The PDK used here is ASAP7 with modified .lib files: the timing, capacitance and power values were changed, while the .lef, .gds and wire RC files are unchanged. All results below are for the modified .lib, and differ from what the original PDK gives.

===== src/rtl/mesh_pkg.sv =====
// Shared types and width helpers for the mesh edge feeder.
package mesh_pkg;

  typedef enum logic [1:0] {
    FILL,
    FULL,
    STREAM
  } feeder_state_e;

  localparam logic EDGE_NORTH = 1'b0;
  localparam logic EDGE_WEST  = 1'b1;

  // Counter width for a range of n values, never narrower than one bit.
  function automatic int unsigned cnt_w(input int unsigned n);
    return (n <= 2) ? 1 : $clog2(n);
  endfunction

endpackage


===== src/rtl/mesh_edge_feeder_if.sv =====
// Host, configuration and mesh-edge signals of the edge feeder.
interface mesh_edge_feeder_if #(
  parameter int unsigned DATA_W = 32,
  parameter int unsigned LANES  = 4,
  parameter int unsigned CFG_W  = 64
);
  logic                    in_valid;
  logic                    in_ready;
  logic [DATA_W-1:0]       in_data;
  logic                    flush;
  logic                    start;
  logic                    dir;
  logic                    systolic;
  logic                    cfg_valid;
  logic                    cfg_ready;
  logic [CFG_W-1:0]        cfg_in;
  logic [CFG_W-1:0]        cfg_out;
  logic [LANES-1:0]        north_valid;
  logic [LANES*DATA_W-1:0] north_data;
  logic [LANES-1:0]        west_valid;
  logic [LANES*DATA_W-1:0] west_data;
  logic                    full;
  logic                    done;

  modport master (
    output in_valid, in_data, flush, start, dir, systolic, cfg_valid, cfg_in,
    input  in_ready, cfg_ready, cfg_out, north_valid, north_data, west_valid, west_data,
           full, done
  );

  modport slave (
    input  in_valid, in_data, flush, start, dir, systolic, cfg_valid, cfg_in,
    output in_ready, cfg_ready, cfg_out, north_valid, north_data, west_valid, west_data,
           full, done
  );
endinterface


===== src/rtl/mesh_edge_lane.sv =====
// One edge lane: DEPTH-word operand buffer and the skewed read window into it.
module mesh_edge_lane
  import mesh_pkg::*;
#(
  parameter int unsigned DATA_W   = 32,
  parameter int unsigned DEPTH    = 4,
  parameter int unsigned TW       = 3,
  parameter int unsigned LANE_IDX = 0,
  parameter int unsigned WW       = cnt_w(DEPTH)
) (
  input  logic              clk,
  input  logic              reset,
  input  logic              wr_en,
  input  logic [WW-1:0]     wr_addr,
  input  logic [DATA_W-1:0] wr_data,
  input  logic [TW-1:0]     t,
  input  logic              systolic,
  output logic              valid,
  output logic [DATA_W-1:0] data
);

  logic [DATA_W-1:0] mem [DEPTH];
  int                rel;

  always_ff @(posedge clk or posedge reset) begin
    if (reset) begin
      for (int k = 0; k < int'(DEPTH); k++) mem[k] <= '0;
    end else if (wr_en) begin
      mem[wr_addr] <= wr_data;
    end
  end

  // Lane i trails lane 0 by i cycles when streaming systolically.
  always_comb begin
    rel   = int'(t) - (systolic ? int'(LANE_IDX) : 0);
    valid = (rel >= 0) && (rel < int'(DEPTH));
    data  = valid ? mem[WW'(rel)] : '0;
  end

endmodule


===== src/rtl/mesh_edge_feeder.sv =====
// Buffers a LANES x DEPTH operand tile and streams it into the north or west mesh edge.
module mesh_edge_feeder
  import mesh_pkg::*;
#(
  parameter int unsigned DATA_W = 32,
  parameter int unsigned LANES  = 4,
  parameter int unsigned DEPTH  = 4,
  parameter int unsigned CFG_W  = 64
) (
  input logic               clk,
  input logic               reset,
  mesh_edge_feeder_if.slave bus
);

  localparam int unsigned LW = cnt_w(LANES);
  localparam int unsigned WW = cnt_w(DEPTH);
  localparam int unsigned TW = cnt_w(DEPTH + LANES);
  localparam logic [TW-1:0] T_ALIGN = TW'(DEPTH);
  localparam logic [TW-1:0] T_SKEW  = TW'(DEPTH + LANES - 1);

  feeder_state_e           state_q, state_d;
  logic [LW-1:0]           lane_q, lane_d;
  logic [WW-1:0]           word_q, word_d;
  logic [TW-1:0]           t_q, t_d;
  logic                    dir_q, dir_d, sys_q, sys_d;
  logic [CFG_W-1:0]        cfg_q, cfg_d;
  logic [LANES-1:0]        nv_q, nv_d, wv_q, wv_d;
  logic [LANES*DATA_W-1:0] nd_q, nd_d, wd_q, wd_d;
  logic                    done_q, done_d;
  logic                    in_ready, full, cfg_ready;
  logic [LANES-1:0]        lane_valid;
  logic [LANES*DATA_W-1:0] lane_data;
  logic                    accept, last_word, stream_end;
  logic [TW-1:0]           t_end;

  assign accept     = bus.in_valid && (state_q == FILL) && !bus.flush;
  assign last_word  = (lane_q == LW'(LANES - 1)) && (word_q == WW'(DEPTH - 1));
  assign t_end      = sys_q ? T_SKEW : T_ALIGN;
  // t runs one past the last beat so the registered done lands after it.
  assign stream_end = (state_q == STREAM) && (t_q == t_end);

  for (genvar i = 0; i < LANES; i++) begin : g_lane
    mesh_edge_lane #(
      .DATA_W  (DATA_W),
      .DEPTH   (DEPTH),
      .TW      (TW),
      .LANE_IDX(i)
    ) u_lane (
      .clk     (clk),
      .reset   (reset),
      .wr_en   (accept && (lane_q == LW'(i))),
      .wr_addr (word_q),
      .wr_data (bus.in_data),
      .t       (t_q),
      .systolic(sys_q),
      .valid   (lane_valid[i]),
      .data    (lane_data[i*DATA_W +: DATA_W])
    );
  end

  always_ff @(posedge clk or posedge reset) begin
    if (reset) begin
      state_q <= FILL;
      lane_q  <= '0;
      word_q  <= '0;
      t_q     <= '0;
      dir_q   <= 1'b0;
      sys_q   <= 1'b0;
      cfg_q   <= '0;
      nv_q    <= '0;
      nd_q    <= '0;
      wv_q    <= '0;
      wd_q    <= '0;
      done_q  <= 1'b0;
    end else begin
      state_q <= state_d;
      lane_q  <= lane_d;
      word_q  <= word_d;
      t_q     <= t_d;
      dir_q   <= dir_d;
      sys_q   <= sys_d;
      cfg_q   <= cfg_d;
      nv_q    <= nv_d;
      nd_q    <= nd_d;
      wv_q    <= wv_d;
      wd_q    <= wd_d;
      done_q  <= done_d;
    end
  end

  always_comb begin
    state_d = state_q;
    lane_d  = lane_q;
    word_d  = word_q;
    t_d     = '0;
    dir_d   = dir_q;
    sys_d   = sys_q;
    if (bus.flush) begin
      state_d = FILL;
      lane_d  = '0;
      word_d  = '0;
    end else begin
      unique case (state_q)
        FILL: begin
          if (accept) begin
            if (last_word) state_d = FULL;
            if (lane_q == LW'(LANES - 1)) begin
              lane_d = '0;
              word_d = (word_q == WW'(DEPTH - 1)) ? '0 : word_q + WW'(1);
            end else begin
              lane_d = lane_q + LW'(1);
            end
          end
        end
        FULL: begin
          if (bus.start) begin
            state_d = STREAM;
            dir_d   = bus.dir;
            sys_d   = bus.systolic;
          end
        end
        STREAM: begin
          if (stream_end) state_d = FILL;
          else            t_d     = t_q + TW'(1);
        end
        default: state_d = FILL;
      endcase
    end
  end

  always_comb begin
    in_ready  = (state_q == FILL);
    full      = (state_q == FULL);
    cfg_ready = (state_q != STREAM);
    cfg_d     = (bus.cfg_valid && cfg_ready) ? bus.cfg_in : cfg_q;
    done_d    = stream_end && !bus.flush;
    nv_d      = '0;
    nd_d      = '0;
    wv_d      = '0;
    wd_d      = '0;
    if ((state_q == STREAM) && !bus.flush) begin
      if (dir_q == EDGE_WEST) begin
        wv_d = lane_valid;
        wd_d = lane_data;
      end else begin
        nv_d = lane_valid;
        nd_d = lane_data;
      end
    end
  end

  assign bus.in_ready    = in_ready;
  assign bus.full        = full;
  assign bus.cfg_ready   = cfg_ready;
  assign bus.cfg_out     = cfg_q;
  assign bus.north_valid = nv_q;
  assign bus.north_data  = nd_q;
  assign bus.west_valid  = wv_q;
  assign bus.west_data   = wd_q;
  assign bus.done        = done_q;

endmodule


===== src/flat_wrapper.sv =====
// flat-port wrapper written by rule: the top's interface ports become plain ports
module mesh_edge_feeder_flat import mesh_pkg::*;
#(
  parameter int unsigned DATA_W = 32,
  parameter int unsigned LANES  = 4,
  parameter int unsigned DEPTH  = 4,
  parameter int unsigned CFG_W  = 64
)
  (clk, reset, bus_in_valid, bus_in_data, bus_flush, bus_start, bus_dir, bus_systolic, bus_cfg_valid, bus_cfg_in, bus_in_ready, bus_cfg_ready, bus_cfg_out, bus_north_valid, bus_north_data, bus_west_valid, bus_west_data, bus_full, bus_done);
  mesh_edge_feeder_if #(.DATA_W(DATA_W), .LANES(LANES), .CFG_W(CFG_W)) bus_i ();
  input logic clk;
  input logic reset;
  input wire logic [$bits(bus_i.in_valid)-1:0] bus_in_valid;
  input wire logic [$bits(bus_i.in_data)-1:0] bus_in_data;
  input wire logic [$bits(bus_i.flush)-1:0] bus_flush;
  input wire logic [$bits(bus_i.start)-1:0] bus_start;
  input wire logic [$bits(bus_i.dir)-1:0] bus_dir;
  input wire logic [$bits(bus_i.systolic)-1:0] bus_systolic;
  input wire logic [$bits(bus_i.cfg_valid)-1:0] bus_cfg_valid;
  input wire logic [$bits(bus_i.cfg_in)-1:0] bus_cfg_in;
  output wire logic [$bits(bus_i.in_ready)-1:0] bus_in_ready;
  output wire logic [$bits(bus_i.cfg_ready)-1:0] bus_cfg_ready;
  output wire logic [$bits(bus_i.cfg_out)-1:0] bus_cfg_out;
  output wire logic [$bits(bus_i.north_valid)-1:0] bus_north_valid;
  output wire logic [$bits(bus_i.north_data)-1:0] bus_north_data;
  output wire logic [$bits(bus_i.west_valid)-1:0] bus_west_valid;
  output wire logic [$bits(bus_i.west_data)-1:0] bus_west_data;
  output wire logic [$bits(bus_i.full)-1:0] bus_full;
  output wire logic [$bits(bus_i.done)-1:0] bus_done;
  assign bus_i.in_valid = bus_in_valid;
  assign bus_i.in_data = bus_in_data;
  assign bus_i.flush = bus_flush;
  assign bus_i.start = bus_start;
  assign bus_i.dir = bus_dir;
  assign bus_i.systolic = bus_systolic;
  assign bus_i.cfg_valid = bus_cfg_valid;
  assign bus_i.cfg_in = bus_cfg_in;
  assign bus_in_ready = bus_i.in_ready;
  assign bus_cfg_ready = bus_i.cfg_ready;
  assign bus_cfg_out = bus_i.cfg_out;
  assign bus_north_valid = bus_i.north_valid;
  assign bus_north_data = bus_i.north_data;
  assign bus_west_valid = bus_i.west_valid;
  assign bus_west_data = bus_i.west_data;
  assign bus_full = bus_i.full;
  assign bus_done = bus_i.done;
  mesh_edge_feeder #(.DATA_W(DATA_W), .LANES(LANES), .DEPTH(DEPTH), .CFG_W(CFG_W)) u_core (.clk(clk), .reset(reset), .bus(bus_i));
endmodule

===== config.mk =====
export PLATFORM = asap7
export DESIGN_NAME = mesh_edge_feeder_flat
export DESIGN_NICKNAME = d
export VERILOG_FILES = /design/src/rtl/mesh_pkg.sv /design/src/rtl/mesh_edge_feeder_if.sv /design/src/rtl/mesh_edge_lane.sv /design/src/rtl/mesh_edge_feeder.sv /design/src/flat_wrapper.sv
export SDC_FILE = /design/constraint.sdc
export NUM_CORES = 1
export LEC_CHECK = 0
export ABC_AREA = 1
export BUFFER_PORTS_ARGS = -buffer_cell BUFx2_ASAP7_75t_R
export CORE_UTILIZATION = 45
export CORNER = TC
export DETAILED_ROUTE_END_ITERATION = 10
export HOLD_SLACK_MARGIN = 3.0
export SETUP_SLACK_MARGIN = 50.0
export SLEW_MARGIN = 20
export SYNTH_ARGS = -nofsm -noshare
export SYNTH_HDL_FRONTEND = slang
export SYNTH_HIERARCHICAL = 1
export SYNTH_MINIMUM_KEEP_SIZE = 0
export SYNTH_SLANG_ARGS = --single-unit
export TC_NLDM_LIB_FILES = /design/modified/asap7sc7p5t_AO_RVT_TT_nldm_211120.lib /design/modified/asap7sc7p5t_INVBUF_RVT_TT_nldm_220122.lib /design/modified/asap7sc7p5t_OA_RVT_TT_nldm_211120.lib /design/modified/asap7sc7p5t_SIMPLE_RVT_TT_nldm_211120.lib /design/modified/asap7sc7p5t_SEQ_RVT_TT_nldm_220123.lib

===== constraint.sdc =====
# times in ps, capacitances in fF
create_clock -name clk -period 1175 [get_ports clk]
set_input_delay 117.5 -clock clk [delete_from_list [all_inputs] [get_ports clk]]
set_output_delay 117.5 -clock clk [all_outputs]
set_load 1 [all_outputs]

===== asap7_excerpts/config.mk =====
# Excerpt of asap7/config.mk
# The design's config.mk overrides what is set with ?=.
export DONT_USE_CELLS          = *x1p*_ASAP7* *xp*_ASAP7*
export DONT_USE_CELLS          += SDF* ICG*
export IO_PLACER_H             ?= M4
export IO_PLACER_V             ?= M5
export MIN_ROUTING_LAYER       ?= M2
export MIN_CLK_ROUTING_LAYER   ?= M4
export MAX_ROUTING_LAYER       ?= M7

===== asap7_excerpts/tech.lef =====
# Excerpt of asap7/lef/asap7_tech_1x_201209.lef
LAYER M2
  TYPE ROUTING ;
  DIRECTION HORIZONTAL ;
  WIDTH 0.018 ;
  PITCH 0.045 0.036 ;
END M2
LAYER M3
  TYPE ROUTING ;
  DIRECTION VERTICAL ;
  PITCH 0.036 ;
  WIDTH 0.018 ;
END M3
LAYER M4
  TYPE ROUTING ;
  DIRECTION HORIZONTAL ;
  PITCH 0.048 ;
  WIDTH 0.024 ;
END M4
LAYER M5
  TYPE ROUTING ;
  DIRECTION VERTICAL ;
  PITCH 0.048 ;
  WIDTH 0.024 ;
END M5
LAYER M6
  TYPE ROUTING ;
  DIRECTION HORIZONTAL ;
  PITCH 0.064 ;
  WIDTH 0.032 ;
END M6
LAYER M7
  TYPE ROUTING ;
  DIRECTION VERTICAL ;
  PITCH 0.064 ;
  WIDTH 0.032 ;
  TYPE ROUTING ;
  DIRECTION VERTICAL ;
END M7
# Excerpt of asap7/lef/asap7sc7p5t_28_R_1x_220121a.lef
SITE asap7sc7p5t
  CLASS CORE ;
  SIZE 0.054 BY 0.270 ;
END asap7sc7p5t

===== asap7_excerpts/setRC.tcl =====
# Excerpt of asap7/setRC.tcl
# kohm/um and fF/um, for estimates until the routed wires are extracted.
set_layer_rc -layer M2 -resistance 4.62311E-02 -capacitance 1.84542E-01
set_layer_rc -layer M3 -resistance 3.63251E-02 -capacitance 1.53955E-01
set_layer_rc -layer M4 -resistance 2.03083E-02 -capacitance 1.89434E-01
set_layer_rc -layer M5 -resistance 1.93005E-02 -capacitance 1.71593E-01
set_layer_rc -layer M6 -resistance 1.18619E-02 -capacitance 1.76146E-01
set_layer_rc -layer M7 -resistance 1.25311E-02 -capacitance 1.47030E-01
set_wire_rc -signal -resistance 3.23151E-02 -capacitance 1.73323E-01
set_wire_rc -clock -resistance 5.13971E-02 -capacitance 1.44549E-01

===== asap7_excerpts/modified/cells.lib =====
/* modified .lib (not the original values) */
/* Excerpt of the modified library that the flow read. Cells: for some kinds of gate, the type with
   the most instances after synthesis. It also covers part of the worst setup path after layout.
   Some of that path's arcs have their delay table, with only the index points near the path's slews
   and loads. The other tables are samples, cut to their first index points. All files have the
   units and conditions of the first. Everything else is left out. */
/* /design/modified/asap7sc7p5t_AO_RVT_TT_nldm_211120.lib (modified) */
library (asap7sc7p5t_AO_RVT_TT_nldm_211120) {
  delay_model : table_lookup;
  capacitive_load_unit (1,ff);
  leakage_power_unit : "1pW";
  time_unit : "1ps";
  voltage_unit : "1V";
  nom_voltage : 0.7;
  lu_table_template (delay_template_7x7_x1) {
    variable_1 : input_net_transition;
    variable_2 : total_output_net_capacitance;
  }
  cell (AO21x1_ASAP7_75t_R) {
    area : 0.08748;
    leakage_power () {
      value : 82.5064;
    }
    pin (Y) {
      direction : output;
      function : "(A1 * A2) + (B)";
      max_capacitance : 46.08;
    }
    pin (A1) {
      direction : input;
      capacitance : 0.400338;
      rise_capacitance : 0.400338;
      fall_capacitance : 0.394185;
    }
    pin (A2) {
      direction : input;
      capacitance : 0.410414;
      rise_capacitance : 0.410414;
      fall_capacitance : 0.410119;
    }
    pin (B) {
      direction : input;
      capacitance : 0.410931;
      rise_capacitance : 0.406447;
      fall_capacitance : 0.410931;
    }
  }
  cell (AOI21x1_ASAP7_75t_R) {
    area : 0.11664;
    pin (Y) {
      direction : output;
      function : "(!A1 * !B) + (!A2 * !B)";
      max_capacitance : 23.04;
      timing () {
        related_pin : "A2";
        timing_sense : negative_unate;
        timing_type : combinational;
        cell_rise (delay_template_7x7_x1) {
          index_1 ("5, 10, 20");
          index_2 ("0.72, 1.44, 2.88, 5.76");
          values ( \
            "7.58752, 9.68105, 13.8262, 22.086", \
            "8.60228, 10.7216, 14.8716, 23.1465", \
            "10.4461, 12.7056, 16.8847, 25.1561" \
          );
        }
      }
    }
    pin (A1) {
      direction : input;
      capacitance : 0.801014;
      rise_capacitance : 0.791158;
      fall_capacitance : 0.801014;
    }
    pin (A2) {
      direction : input;
      capacitance : 0.693568;
      rise_capacitance : 0.693568;
      fall_capacitance : 0.692975;
    }
    pin (B) {
      direction : input;
      capacitance : 0.816746;
      rise_capacitance : 0.816746;
      fall_capacitance : 0.815328;
    }
  }
}
/* /design/modified/asap7sc7p5t_INVBUF_RVT_TT_nldm_220122.lib (modified) */
library (asap7sc7p5t_INVBUF_RVT_TT_nldm_211120) {
  lu_table_template (delay_template_7x7_x1) {
    variable_1 : input_net_transition;
    variable_2 : total_output_net_capacitance;
  }
  cell (BUFx2_ASAP7_75t_R) {
    area : 0.0729;
    leakage_power () {
      value : 115.962;
    }
    pin (Y) {
      direction : output;
      function : "A";
      max_capacitance : 92.16;
      timing () {
        related_pin : "A";
        timing_sense : positive_unate;
        timing_type : combinational;
        cell_rise (delay_template_7x7_x1) {
          index_1 ("5, 10, 20");
          index_2 ("1.44, 2.88");
          values ( \
            "16.2821, 19.47", \
            "17.9913, 21.1121", \
            "21.0973, 24.2392" \
          );
        }
      }
    }
    pin (A) {
      direction : input;
      capacitance : 0.470166;
      rise_capacitance : 0.470166;
      fall_capacitance : 0.470122;
    }
  }
  cell (INVx1_ASAP7_75t_R) {
    area : 0.04374;
    leakage_power () {
      value : 46.0429;
    }
    pin (Y) {
      direction : output;
      function : "!A";
      max_capacitance : 46.08;
    }
    pin (A) {
      direction : input;
      capacitance : 0.557935;
      rise_capacitance : 0.557935;
      fall_capacitance : 0.557682;
    }
  }
  cell (INVx2_ASAP7_75t_R) {
    area : 0.05832;
    pin (Y) {
      direction : output;
      function : "!A";
      max_capacitance : 92.16;
      timing () {
        related_pin : "A";
        timing_sense : negative_unate;
        timing_type : combinational;
        cell_fall (delay_template_7x7_x1) {
          index_1 ("160, 320");
          index_2 ("23.04, 46.08");
          values ( \
            "88.9587, 130.255", \
            "120.403, 177.011" \
          );
        }
      }
    }
    pin (A) {
      direction : input;
      capacitance : 1.07353;
      rise_capacitance : 1.07353;
      fall_capacitance : 1.07245;
    }
  }
}
/* /design/modified/asap7sc7p5t_OA_RVT_TT_nldm_211120.lib (modified) */
library (asap7sc7p5t_OA_RVT_TT_nldm_211120) {
  lu_table_template (delay_template_7x7_x1) {
    variable_1 : input_net_transition;
    variable_2 : total_output_net_capacitance;
  }
  power_lut_template (power_template_7x7_x1) {
    variable_1 : input_transition_time;
    variable_2 : total_output_net_capacitance;
  }
  cell (OAI21x1_ASAP7_75t_R) {
    area : 0.11664;
    leakage_power () {
      value : 180.71;
    }
    pin (Y) {
      direction : output;
      function : "(!A1 * !A2) + (!B)";
      max_capacitance : 46.08;
      timing () {
        related_pin : "A1";
        timing_sense : negative_unate;
        timing_type : combinational;
        cell_rise (delay_template_7x7_x1) {
          index_1 ("5, 10");
          index_2 ("0.72, 1.44, 2.88");
          values ( \
            "7.7487, 9.88605, 14.1279", \
            "8.88645, 11.0452, 15.3139" \
          );
        }
      }
      internal_power () {
        related_pin : "B";
        when : "(!A1 * A2)";
        rise_power (power_template_7x7_x1) {
          index_1 ("5, 10, 20");
          index_2 ("0.72, 1.44");
          values ( \
            "0.336616, 0.340231", \
            "0.326811, 0.333359", \
            "0.32255, 0.324464" \
          );
        }
      }
    }
    pin (A1) {
      direction : input;
      capacitance : 0.823176;
      rise_capacitance : 0.823176;
      fall_capacitance : 0.811817;
    }
    pin (A2) {
      direction : input;
      capacitance : 0.704848;
      rise_capacitance : 0.704848;
      fall_capacitance : 0.704792;
    }
    pin (B) {
      direction : input;
      capacitance : 0.925511;
      rise_capacitance : 0.923927;
      fall_capacitance : 0.925511;
    }
  }
}
/* /design/modified/asap7sc7p5t_SIMPLE_RVT_TT_nldm_211120.lib (modified) */
library (asap7sc7p5t_SIMPLE_RVT_TT_nldm_211120) {
  lu_table_template (delay_template_7x7_x1) {
    variable_1 : input_net_transition;
    variable_2 : total_output_net_capacitance;
  }
  power_lut_template (power_template_7x7_x1) {
    variable_1 : input_transition_time;
    variable_2 : total_output_net_capacitance;
  }
  cell (AND3x1_ASAP7_75t_R) {
    area : 0.08748;
    leakage_power () {
      value : 116.882;
    }
    pin (Y) {
      direction : output;
      function : "(A * B * C)";
      max_capacitance : 46.08;
      timing () {
        related_pin : "C";
        timing_sense : positive_unate;
        timing_type : combinational;
        cell_rise (delay_template_7x7_x1) {
          index_1 ("40, 80");
          index_2 ("0.72, 1.44, 2.88");
          values ( \
            "16.4945, 18.6742, 22.4033", \
            "19.0279, 21.2533, 25.0518" \
          );
        }
      }
    }
    pin (A) {
      direction : input;
      capacitance : 0.513087;
      rise_capacitance : 0.512519;
      fall_capacitance : 0.513087;
    }
    pin (B) {
      direction : input;
      capacitance : 0.481123;
      rise_capacitance : 0.481123;
      fall_capacitance : 0.470758;
    }
    pin (C) {
      direction : input;
      capacitance : 0.480492;
      rise_capacitance : 0.480492;
      fall_capacitance : 0.469171;
    }
  }
  cell (NAND2x1_ASAP7_75t_R) {
    area : 0.08748;
    leakage_power () {
      value : 83.0243;
    }
    pin (Y) {
      direction : output;
      function : "(!A) + (!B)";
      max_capacitance : 46.08;
      timing () {
        related_pin : "B";
        timing_sense : negative_unate;
        timing_type : combinational;
        cell_rise (delay_template_7x7_x1) {
          index_1 ("80, 160, 320");
          index_2 ("0.72, 1.44, 2.88");
          values ( \
            "15.9408, 20.2597, 26.8528", \
            "22.1075, 27.9123, 36.9748", \
            "31.3643, 38.9194, 51.4963" \
          );
        }
      }
      internal_power () {
        related_pin : "B";
        rise_power (power_template_7x7_x1) {
          index_1 ("5, 10");
          index_2 ("0.72, 1.44, 2.88");
          values ( \
            "0.164811, 0.171367, 0.176677", \
            "0.158327, 0.163464, 0.169405" \
          );
        }
      }
    }
    pin (A) {
      direction : input;
      capacitance : 0.881263;
      rise_capacitance : 0.881263;
      fall_capacitance : 0.849034;
    }
    pin (B) {
      direction : input;
      capacitance : 0.881395;
      rise_capacitance : 0.88007;
      fall_capacitance : 0.881395;
    }
  }
  cell (NOR2x1_ASAP7_75t_R) {
    area : 0.08748;
    leakage_power () {
      value : 56.6233;
    }
    pin (Y) {
      direction : output;
      function : "(!A * !B)";
      max_capacitance : 46.08;
      timing () {
        related_pin : "A";
        timing_sense : negative_unate;
        timing_type : combinational;
        cell_rise (delay_template_7x7_x1) {
          index_1 ("5, 10");
          index_2 ("0.72, 1.44, 2.88");
          values ( \
            "10.1608, 13.2324, 19.2834", \
            "11.8069, 14.9027, 20.9853" \
          );
        }
      }
    }
    pin (A) {
      direction : input;
      capacitance : 0.75102;
      rise_capacitance : 0.722807;
      fall_capacitance : 0.75102;
    }
    pin (B) {
      direction : input;
      capacitance : 0.762885;
      rise_capacitance : 0.762885;
      fall_capacitance : 0.761033;
    }
  }
  cell (TIEHIx1_ASAP7_75t_R) {
    area : 0.04374;
    leakage_power () {
      value : 0.727771;
    }
    pin (H) {
      direction : output;
      function : "1";
    }
  }
  cell (XOR2x2_ASAP7_75t_R) {
    area : 0.16038;
    leakage_power () {
      value : 232.116;
    }
    pin (Y) {
      direction : output;
      function : "(A * !B) + (!A * B)";
      max_capacitance : 92.16;
      timing () {
        related_pin : "A";
        timing_sense : positive_unate;
        timing_type : combinational;
        when : "!B";
        cell_rise (delay_template_7x7_x1) {
          index_1 ("5, 10");
          index_2 ("1.44, 2.88, 5.76");
          values ( \
            "13.2145, 15.4556, 19.2965", \
            "13.9065, 16.1461, 19.9869" \
          );
        }
      }
    }
    pin (A) {
      direction : input;
      capacitance : 0.90242;
      rise_capacitance : 0.822364;
      fall_capacitance : 0.90242;
    }
    pin (B) {
      direction : input;
      capacitance : 0.95259;
      rise_capacitance : 0.95259;
      fall_capacitance : 0.94505;
    }
  }
}
/* /design/modified/asap7sc7p5t_SEQ_RVT_TT_nldm_220123.lib (modified) */
library (asap7sc7p5t_SEQ_RVT_TT_nldm_220123) {
  lu_table_template (delay_template_7x7) {
    variable_1 : input_net_transition;
    variable_2 : total_output_net_capacitance;
  }
  power_lut_template (passive_power_template_7x1) {
    variable_1 : input_transition_time;
  }
  cell (DFFASRHQNx1_ASAP7_75t_R) {
    area : 0.37908;
    leakage_power () {
      value : 245.272;
    }
    pin (QN) {
      direction : output;
      function : "IQN";
      max_capacitance : 46.08;
      timing () {
        related_pin : "CLK";
        timing_sense : non_unate;
        timing_type : rising_edge;
        cell_fall (delay_template_7x7) {
          index_1 ("5, 10, 20");
          index_2 ("2.88, 5.76");
          values ( \
            "44.3626, 53.2259", \
            "45.504, 54.3672", \
            "47.7221, 56.5869" \
          );
        }
      }
    }
    pin (CLK) {
      direction : input;
      capacitance : 0.439754;
      rise_capacitance : 0.439754;
      fall_capacitance : 0.438041;
      internal_power () {
        when : "(!D * !RESETN * !SETN * !QN)";
        rise_power (passive_power_template_7x1) {
          index_1 ("5, 10, 20");
          values ( \
            "0.264344, 0.261467, 0.256636" \
          );
        }
      }
    }
    pin (D) {
      direction : input;
      capacitance : 0.533595;
      rise_capacitance : 0.533595;
      fall_capacitance : 0.530817;
    }
    pin (RESETN) {
      direction : input;
      capacitance : 0.7028;
      rise_capacitance : 0.7028;
      fall_capacitance : 0.700458;
    }
    pin (SETN) {
      direction : input;
      capacitance : 1.02548;
      rise_capacitance : 1.02338;
      fall_capacitance : 1.02548;
    }
    ff (IQN,IQNN) {
      clear : "!SETN";
      clocked_on : "CLK";
      next_state : "!D";
      preset : "!RESETN";
    }
  }
}

(results with the modified .lib)
### Yosys cells after proc, flatten, opt, wreduce, memory -nomap -nowiden

Cells that the tools add are included.
Widths: inputs -> output; s select.

| word-level totals | value |
|---|---|
| ROM bits | 0 |
| logic and storage cells | 144 |
| register bits after elaboration | 852 |
| memories kept | 0 |
| output and inout bits | 332 |
| input port bits | 104 |
| RAM bits | 0 |
| bits in latches | 0 |

| cells by class | value |
|---|---|
| reductions and logical operators | 26 |
| multipliers | 0 |
| add/subtract/negate cells | 6 |
| bitwise logic cells | 6 |
| equality and inequality tests | 12 |
| divide/modulo/power cells | 0 |
| shift-type cells | 0 |
| mux-type cells | 52 |
| order comparisons | 14 |

Operator list:

| cell | number |
|---|---|
| $bwmux 128 | 4 |
| $mux 128 | 4 |
| $mux 32 | 13 |
| $bmux 32 s2 | 4 |
| $demux 32 s2 | 1 |
| $mux 2 | 17 |
| $logic_and 1x1->1 | 16 |
| $mux 4 | 4 |
| $ge 2x3->1 const B | 4 |
| $ge 4x1->1 const B | 3 |
| $lt 4x4->1 const B | 3 |
| $mux 3 | 3 |
| $ne 3x2->1 const B | 3 |
| $eq 2x2->1 const B | 4 |
| $not 2->2 | 4 |
| $sub 3x2->4 | 2 |
| $pmux 2 s3 | 1 |
| $reduce_and 3->1 | 2 |
| $reduce_bool 2->1 | 3 |
| $add 2x1->2 const B | 2 |
| $eq 2x1->1 const B | 2 |
| $logic_not 2->1 | 2 |
| $reduce_and 4->1 | 1 |
| $sub 3x1->4 | 1 |
| other kinds (13) | 13 |

### Longest topological paths before layout

| depth | value |
|---|---|
| word-level depth | 9 |
| mapped depth | 9 |
| gate-level depth less buffers | 7 |

### By module

Netlist, hierarchy kept.

Modules (own cells, without submodules):

| module | seq. area each (sq um) | area each (sq um) | instances | cells each |
|---|---|---|---|---|
| mesh_edge_feeder | 128.887 | 195.722 | 1 | 1,267 |
| mesh_edge_lane at u_core.g_lane[1].u_lane | 48.522 | 122.953 | 1 | 935 |
| mesh_edge_lane at u_core.g_lane[3].u_lane | 48.522 | 119.920 | 1 | 997 |
| mesh_edge_lane at u_core.g_lane[0].u_lane | 48.522 | 114.351 | 1 | 812 |
| mesh_edge_lane at u_core.g_lane[2].u_lane | 48.522 | 113.578 | 1 | 807 |

### Worst setup path before layout

No wires, ideal clock.

| timing path | value |
|---|---|
| kind | in2reg |
| start | in bus_flush |
| end | reg u_core/g_lane[3].u_lane/mem[10] (netlist bit) |
| setup slack | 901.3 ps |
| stages on the path | 9 |
| required time | 1,169.9 ps |
| buffers on the path | 3 |
| arrival time | 268.6 ps |
| library setup time | 5.1 ps |
| cells stage by stage | INVx2 AND3x1 AND3x1 AND3x1 BUFx3 BUFx3 NOR2x1 AO21x1 BUFx2 |

| between the ends | value |
|---|---|
| cells in the longest elaborated chain, start to end | 3 |

RTL lines:

| what | line | source |
|---|---|---|
| start: declaration | flat_wrapper.sv:15 | `input wire logic [$bits(bus_i.flush)-1:0] bus_flush;` |
| $logic_not 1->1 | mesh_edge_feeder.sv:36 | `assign accept = bus.in_valid && (state_q == FILL) && !bus.flush;` |
| $logic_and 1x1->1 | mesh_edge_feeder.sv:36 |  |
| $logic_and 1x1->1 | mesh_edge_feeder.sv:51 | `.wr_en (accept && (lane_q == LW'(i))),` |
| end signal: indexed assignment | mesh_edge_lane.sv:29 | `mem[wr_addr] <= wr_data;` |
| end: declaration | mesh_edge_lane.sv:22 | `logic [DATA_W-1:0] mem [DEPTH];` |

No other way between the ends.
A chain may end at the register's enable or synchronous reset.

### Worst setup path in the final report

| timing path | value |
|---|---|
| start | reg u_core.t_q[0] |
| end | reg u_core.nd_q[31], in the netlist u_core/bus.north_data[31] |

| between the ends | value |
|---|---|
| cells in the longest elaborated chain, start to end | 7 |
| elaborated cells between the ends (all ways) | 10 |
| those cells by class | order compare (2); mux (6); bitwise (1); reduce/logical (1) |

RTL lines:

| what | line | source |
|---|---|---|
| start: declaration | mesh_edge_feeder.sv:24 | `logic [TW-1:0] t_q, t_d;` |
| start signal: assignment | mesh_edge_feeder.sv:79 | `t_q <= t_d;` |
| $not 2->2 (implied by the code) | mesh_edge_lane.sv:37 | `data = valid ? mem[WW'(rel)] : '0;` |
| $bmux 32 s2 | mesh_edge_lane.sv:37 |  |
| $mux 32 (implied by the code) (2 in a row) | mesh_edge_lane.sv:37 |  |
| $mux 32 * | mesh_edge_lane.sv:37 |  |
| net u_core.lane_data[31] | mesh_edge_feeder.sv:32 | `logic [LANES*DATA_W-1:0] lane_data;` |
| $mux 128 * | mesh_edge_feeder.sv:142 | `if (dir_q == EDGE_WEST) begin` |
| $mux 128 * | mesh_edge_feeder.sv:141 | `if ((state_q == STREAM) && !bus.flush) begin` |
| net u_core.nd_d[31] | mesh_edge_feeder.sv:28 | `logic [LANES*DATA_W-1:0] nd_q, nd_d, wd_q, wd_d;` |
| end signal: assignment | mesh_edge_feeder.sv:84 | `nd_q <= nd_d;` |
| end: declaration | mesh_edge_feeder.sv:28 |  |

Mark *: on every way through the listed nets, which the timed path passes. The rest lies on a longest branch. The select of a mux whose other input is x is not followed.

### The excerpt's cells in the synthesized netlist

Cells by type:

| library cell | number | area of all instances (sq um) |
|---|---|---|
| DFFASRHQNx1 | 852 | 322.976 |
| INVx1 | 776 | 33.942 |
| NAND2x1 | 640 | 55.987 |
| OAI21x1 | 388 | 45.256 |
| AO21x1 | 357 | 31.230 |
| AND3x1 | 351 | 30.705 |
| NOR2x1 | 323 | 28.256 |
| BUFx2 | 281 | 20.485 |
| AOI21x1 | 196 | 22.861 |
| XOR2x2 | 9 | 1.443 |
| INVx2 | 9 | 0.525 |
| TIEHIx1 | 5 | 0.219 |
| other types (17) | 631 | 72.638 |
| total | 4,818 | 666.525 |

### Cell delays on the worst setup path of the routed design

Loads are pin plus wire capacitance. Wire resistance can move a delay away from a plain table lookup.

| start of the path | value |
|---|---|
| kind | reg2reg |
| launch clock arrival | 98.6 ps |

Arcs:

| library cell | timing arc | edge in and out | input wire delay (ps) | input transition (ps) | output load (fF) | cell delay (ps) |
|---|---|---|---|---|---|---|
| DFFASRHQNx1 | CLK->QN | rise->fall | 0.0 | 14.4 | 4.00 | 49.7 |
| INVx5 | A->Y | fall->rise | 0.5 | 31.3 | 77.40 | 44.0 |
| INVx2 | A->Y | rise->fall | 73.1 | 261.7 | 40.02 | 142.0 |
| NAND2x1 | B->Y | fall->rise | 6.8 | 202.4 | 0.94 | 26.5 |
| NAND2x1 | A->Y | rise->fall | 0.0 | 28.7 | 0.78 | 7.9 |
| AOI21x1 | A2->Y | fall->rise | 0.1 | 8.8 | 2.75 | 13.9 |
| AND3x1 | C->Y | rise->rise | 0.9 | 49.2 | 0.58 | 16.6 |

| end of the path | value |
|---|---|
| arrival time | 480.7 ps |
| required time | 1,255.2 ps |
| setup slack | 774.5 ps |

(results with the modified .lib)
==> results.md <==
* Clk_skew at 10.95 ps
* Core area at 0.001474 mm^2
* I/O Pins at 436
* Final Cycle Share at 34.08%
* First DRT Iteration DRCs at 837
* RR Endpoint: u_core/bus.north_data[31]$_DFF_PP0_
* RSZ-0062 raised after global routing: no
* Clk Latency, worst-skew pair at between 90 and 100 ps
* First-pass DRT Iterations at 4
* Final setup margin at 774.5 ps
* Asr flop ratio synth at 100.0%
* H-tree levels at 2
* Seq cells post-synth at between 800 and 900
* CTS tree: done
* Worst Path Max Fanout at 91
* Slew Limit Headroom at around 14%
* Hold Path Class: register to register
* Yosys warns at 37
* Vias at ~41000
* Clk sinks at 852
* Yosys top cell area share at 48.46%
* Synth cell types at 29
* Post-place instance area at 688.2 um^2
* Synth area leaders: DFFASRHQNx1 48%, NAND2x1 8.4%, OAI21x1 6.8%, INVx1 5.1%, AO21x1 4.7%
* Final hold viol count at 0
* Finished Cell Area at 712.8 um^2
* Final #Nets at 5685
* CTS Buffer Depth at 3
* WP data arrival at 481 ps
* Max-slew violations at 0
* N_diodes at 0
* # port buffers at about 440
* Number of core rows at 142
* Overall Global Routing Usage at 10.35%
* Vias in the first global route at 35760
* Hold EP: u_core/g_lane[2].u_lane/mem[80]$_DFFE_PP0P_
* Layout Utilization at 48.36%
* Syn-to-layout area delta at 6.947%
* Synthesized area at 666.5 um^2
* Mapped Cells at 4818
* Crit. End Element: register
* Global-route wire length before repair at around 21000 um
* Post-CTS Setup Bufs at 0
* Minimum clock period at around 400 ps
* Die Ht at 40.49 um
* Hold depth at 1
* Initial Util at between 40% and 50%
* CTS buffer count at 53
* Post-CTS resize count at 0
* Final wirelength at 14440 um
* Clock transition at path regs at roughly 16 ps
* Primary FF master, synth: DFFASRHQNx1
* Leak at between 0.4 and 0.5 uW
* CTS hold repair buffers at 0
* Layout cell share with drive strength beyond 1 at 15.88%
* Crit start category: register
* Yosys top cell by area: DFFASRHQNx1
* Critical Path RT at 1255 ps
* Avg Inst Size Synth at 0.1383 um^2
* Run status: complete, no violations
* # DRC at 0
* R2r setup slk at 775 ps
* Maximum VDD drop at 1510 uV
* Routed length per instance at 2.416 um
* Hold_sp: u_core/g_lane[2].u_lane/mem[80]$_DFFE_PP0P_
* DP HPWL at 8903 um
* Register area share after synthesis at 48.46%
* Vias/cell at 6.850
* R2R Path Start: u_core/t_q[0]$_DFF_PP0_
* Final setup viols at 0
* Placer Congestion at 0.5494
* Max capacitance violation total at 0
* Setup_tns at 0 ps
* Die ar. at 0.001639 mm^2
* Max Freq at between 2000 and 2500 MHz
* Pwr/cell area at 3153 mW/mm^2
* R2R cell count at 6
* Crit Path Category: register to register
* Worst-Margin Slew at approximately 280 ps
* Final ANT Viol Nets at 0
* Chip Width at 40.49 um
* Grt total ovfl at 0
* Pre-CTS setup slack at between 700 and 800 ps
* Pin count of the biggest net entering global routing at 107
* Root buf cell: BUFx8
## per-layer routing
metal	part of all wire, %	wire length, um	vias up	GRT usage (%)
M7	0	0	-	0
M6	0.035	5	0	0.03746
M5	2.5	368	4	1.893
M4	8.1	1168	304	2.454
M3	48	6942	2011	20.54
M2	41	5955	23570	26.01
M1	-	-	15060	-
## power breakdown
part           internal [uW]  switching, uW
sequential               886           81.6
clock                    377            299
combinational            300            304
total                   1560            684
## placed cells by master (no fill, tap or decap), types with 8 or more instances in the layout
cell | Yosys | final
AND2x2 | 202 | 202
AND3x1 | 351 | 351
AO21x1 | 357 | 357
AOI21x1 | 196 | 196
BUFx16f | 0 | 65
BUFx2 | 281 | 443
BUFx3 | 179 | 22
BUFx4f | 23 | 15
DFFASRHQNx1 | 852 | 852
INVx1 | 776 | 767
INVx2 | 9 | 20
INVx3 | 1 | 8
NAND2x1 | 640 | 640
NAND2x2 | 73 | 73
NOR2x1 | 323 | 323
OAI21x1 | 388 | 388
TIEHIx1 | 5 | 852
XOR2x2 | 9 | 9
## cell usage after synthesis, types with 2 or more instances
cell	count
NAND2x2	73
XNOR2x2	5
AOI21x1	196
XOR2x2	9
BUFx2	281
NOR2x2	2
NOR2x1	323
INVx2	9
BUFx6f	108
DFFASRHQNx1	852
AND3x1	351
INVx1	776
OAI21x1	388
BUFx12f	29
TIEHIx1	5
OA21x2	2
AO21x1	357
AND2x2	202
NAND2x1	640
BUFx3	179
BUFx4f	23
## critical path, cell delays in order (launching register included)
cell and delay [ps]:
DFFASRHQNx1 50, INVx5 44, INVx2 142, NAND2x1 26, NAND2x1 8, AOI21x1 14, AND3x1 17
## area by class of cell
type | instances | area [um^2]
clock buffer | 78 | 19.25
clock inverter | 18 | 1.385
fill | 7919 | 761.3
inverter | 786 | 34.83
multi-input combinational | 2555 | 246.6
sequential | 852 | 323.0
tap | 356 | 10.38
tie | 852 | 37.27
timing repair buffer | 481 | 40.14
## cell families after synthesis
| logic type | Yosys count | share of synthesized area [%] |
|---|---|---|
| flip-flops | 852 | 48.46 |
| buffers and inverters | 1406 | 14.51 |
| AO/OA/AOI/OAI | 944 | 14.97 |
| AND/OR/NAND/NOR | 1597 | 21.69 |
| other | 5 | 0.03281 |
| XOR/XNOR | 14 | 0.3369 |
## flip-flops by register name, summed over array words and instances, names as in the netlist
name and flops:
u_core/lane_q 2, u_core/state_q 2, u_core/g_lane.u_lane/mem 512, u_core/bus.north_data 128, u_core/bus.cfg_out 64, u_core/word_q 2, u_core/dir_q 1, u_core/bus.done 1
u_core/sys_q 1, u_core/bus.north_valid 4, u_core/bus.west_data 128, u_core/t_q 3, u_core/bus.west_valid 4
## stage by stage
step	total power [uW]	hold WS (ps)	std cells
6_report	2248	35.24	5978
5_1_grt	2327	32.84	5978
4_1_cts	2258	29.91	5965
3_5_place_dp	1587	35.65	5869
3_3_place_gp	1579	35.58	5863
2_1_floorplan	1642	34.41	5665
## how the worst max path moves through the flow
stage	from	endpoint	slack, ps	cells past startpoint
floorplan	reset	u_core/bus.cfg_out[0]$_DFFE_PP0P_	173	1
global placement	reset	u_core/bus.north_data[89]$_DFF_PP0_	750	4
detailed placement	reset	u_core/bus.north_data[88]$_DFF_PP0_	745	4
CTS	u_core/word_q[0]$_DFFE_PP0P_	u_core/g_lane[0].u_lane/mem[109]$_DFFE_PP0P_	797	6
global route	u_core/word_q[0]$_DFFE_PP0P_	u_core/g_lane[0].u_lane/mem[114]$_DFFE_PP0P_	765	6
finish	u_core/t_q[0]$_DFF_PP0_	u_core/bus.north_data[31]$_DFF_PP0_	775	6
Note: power is estimated with default switching activity, not from simulation.
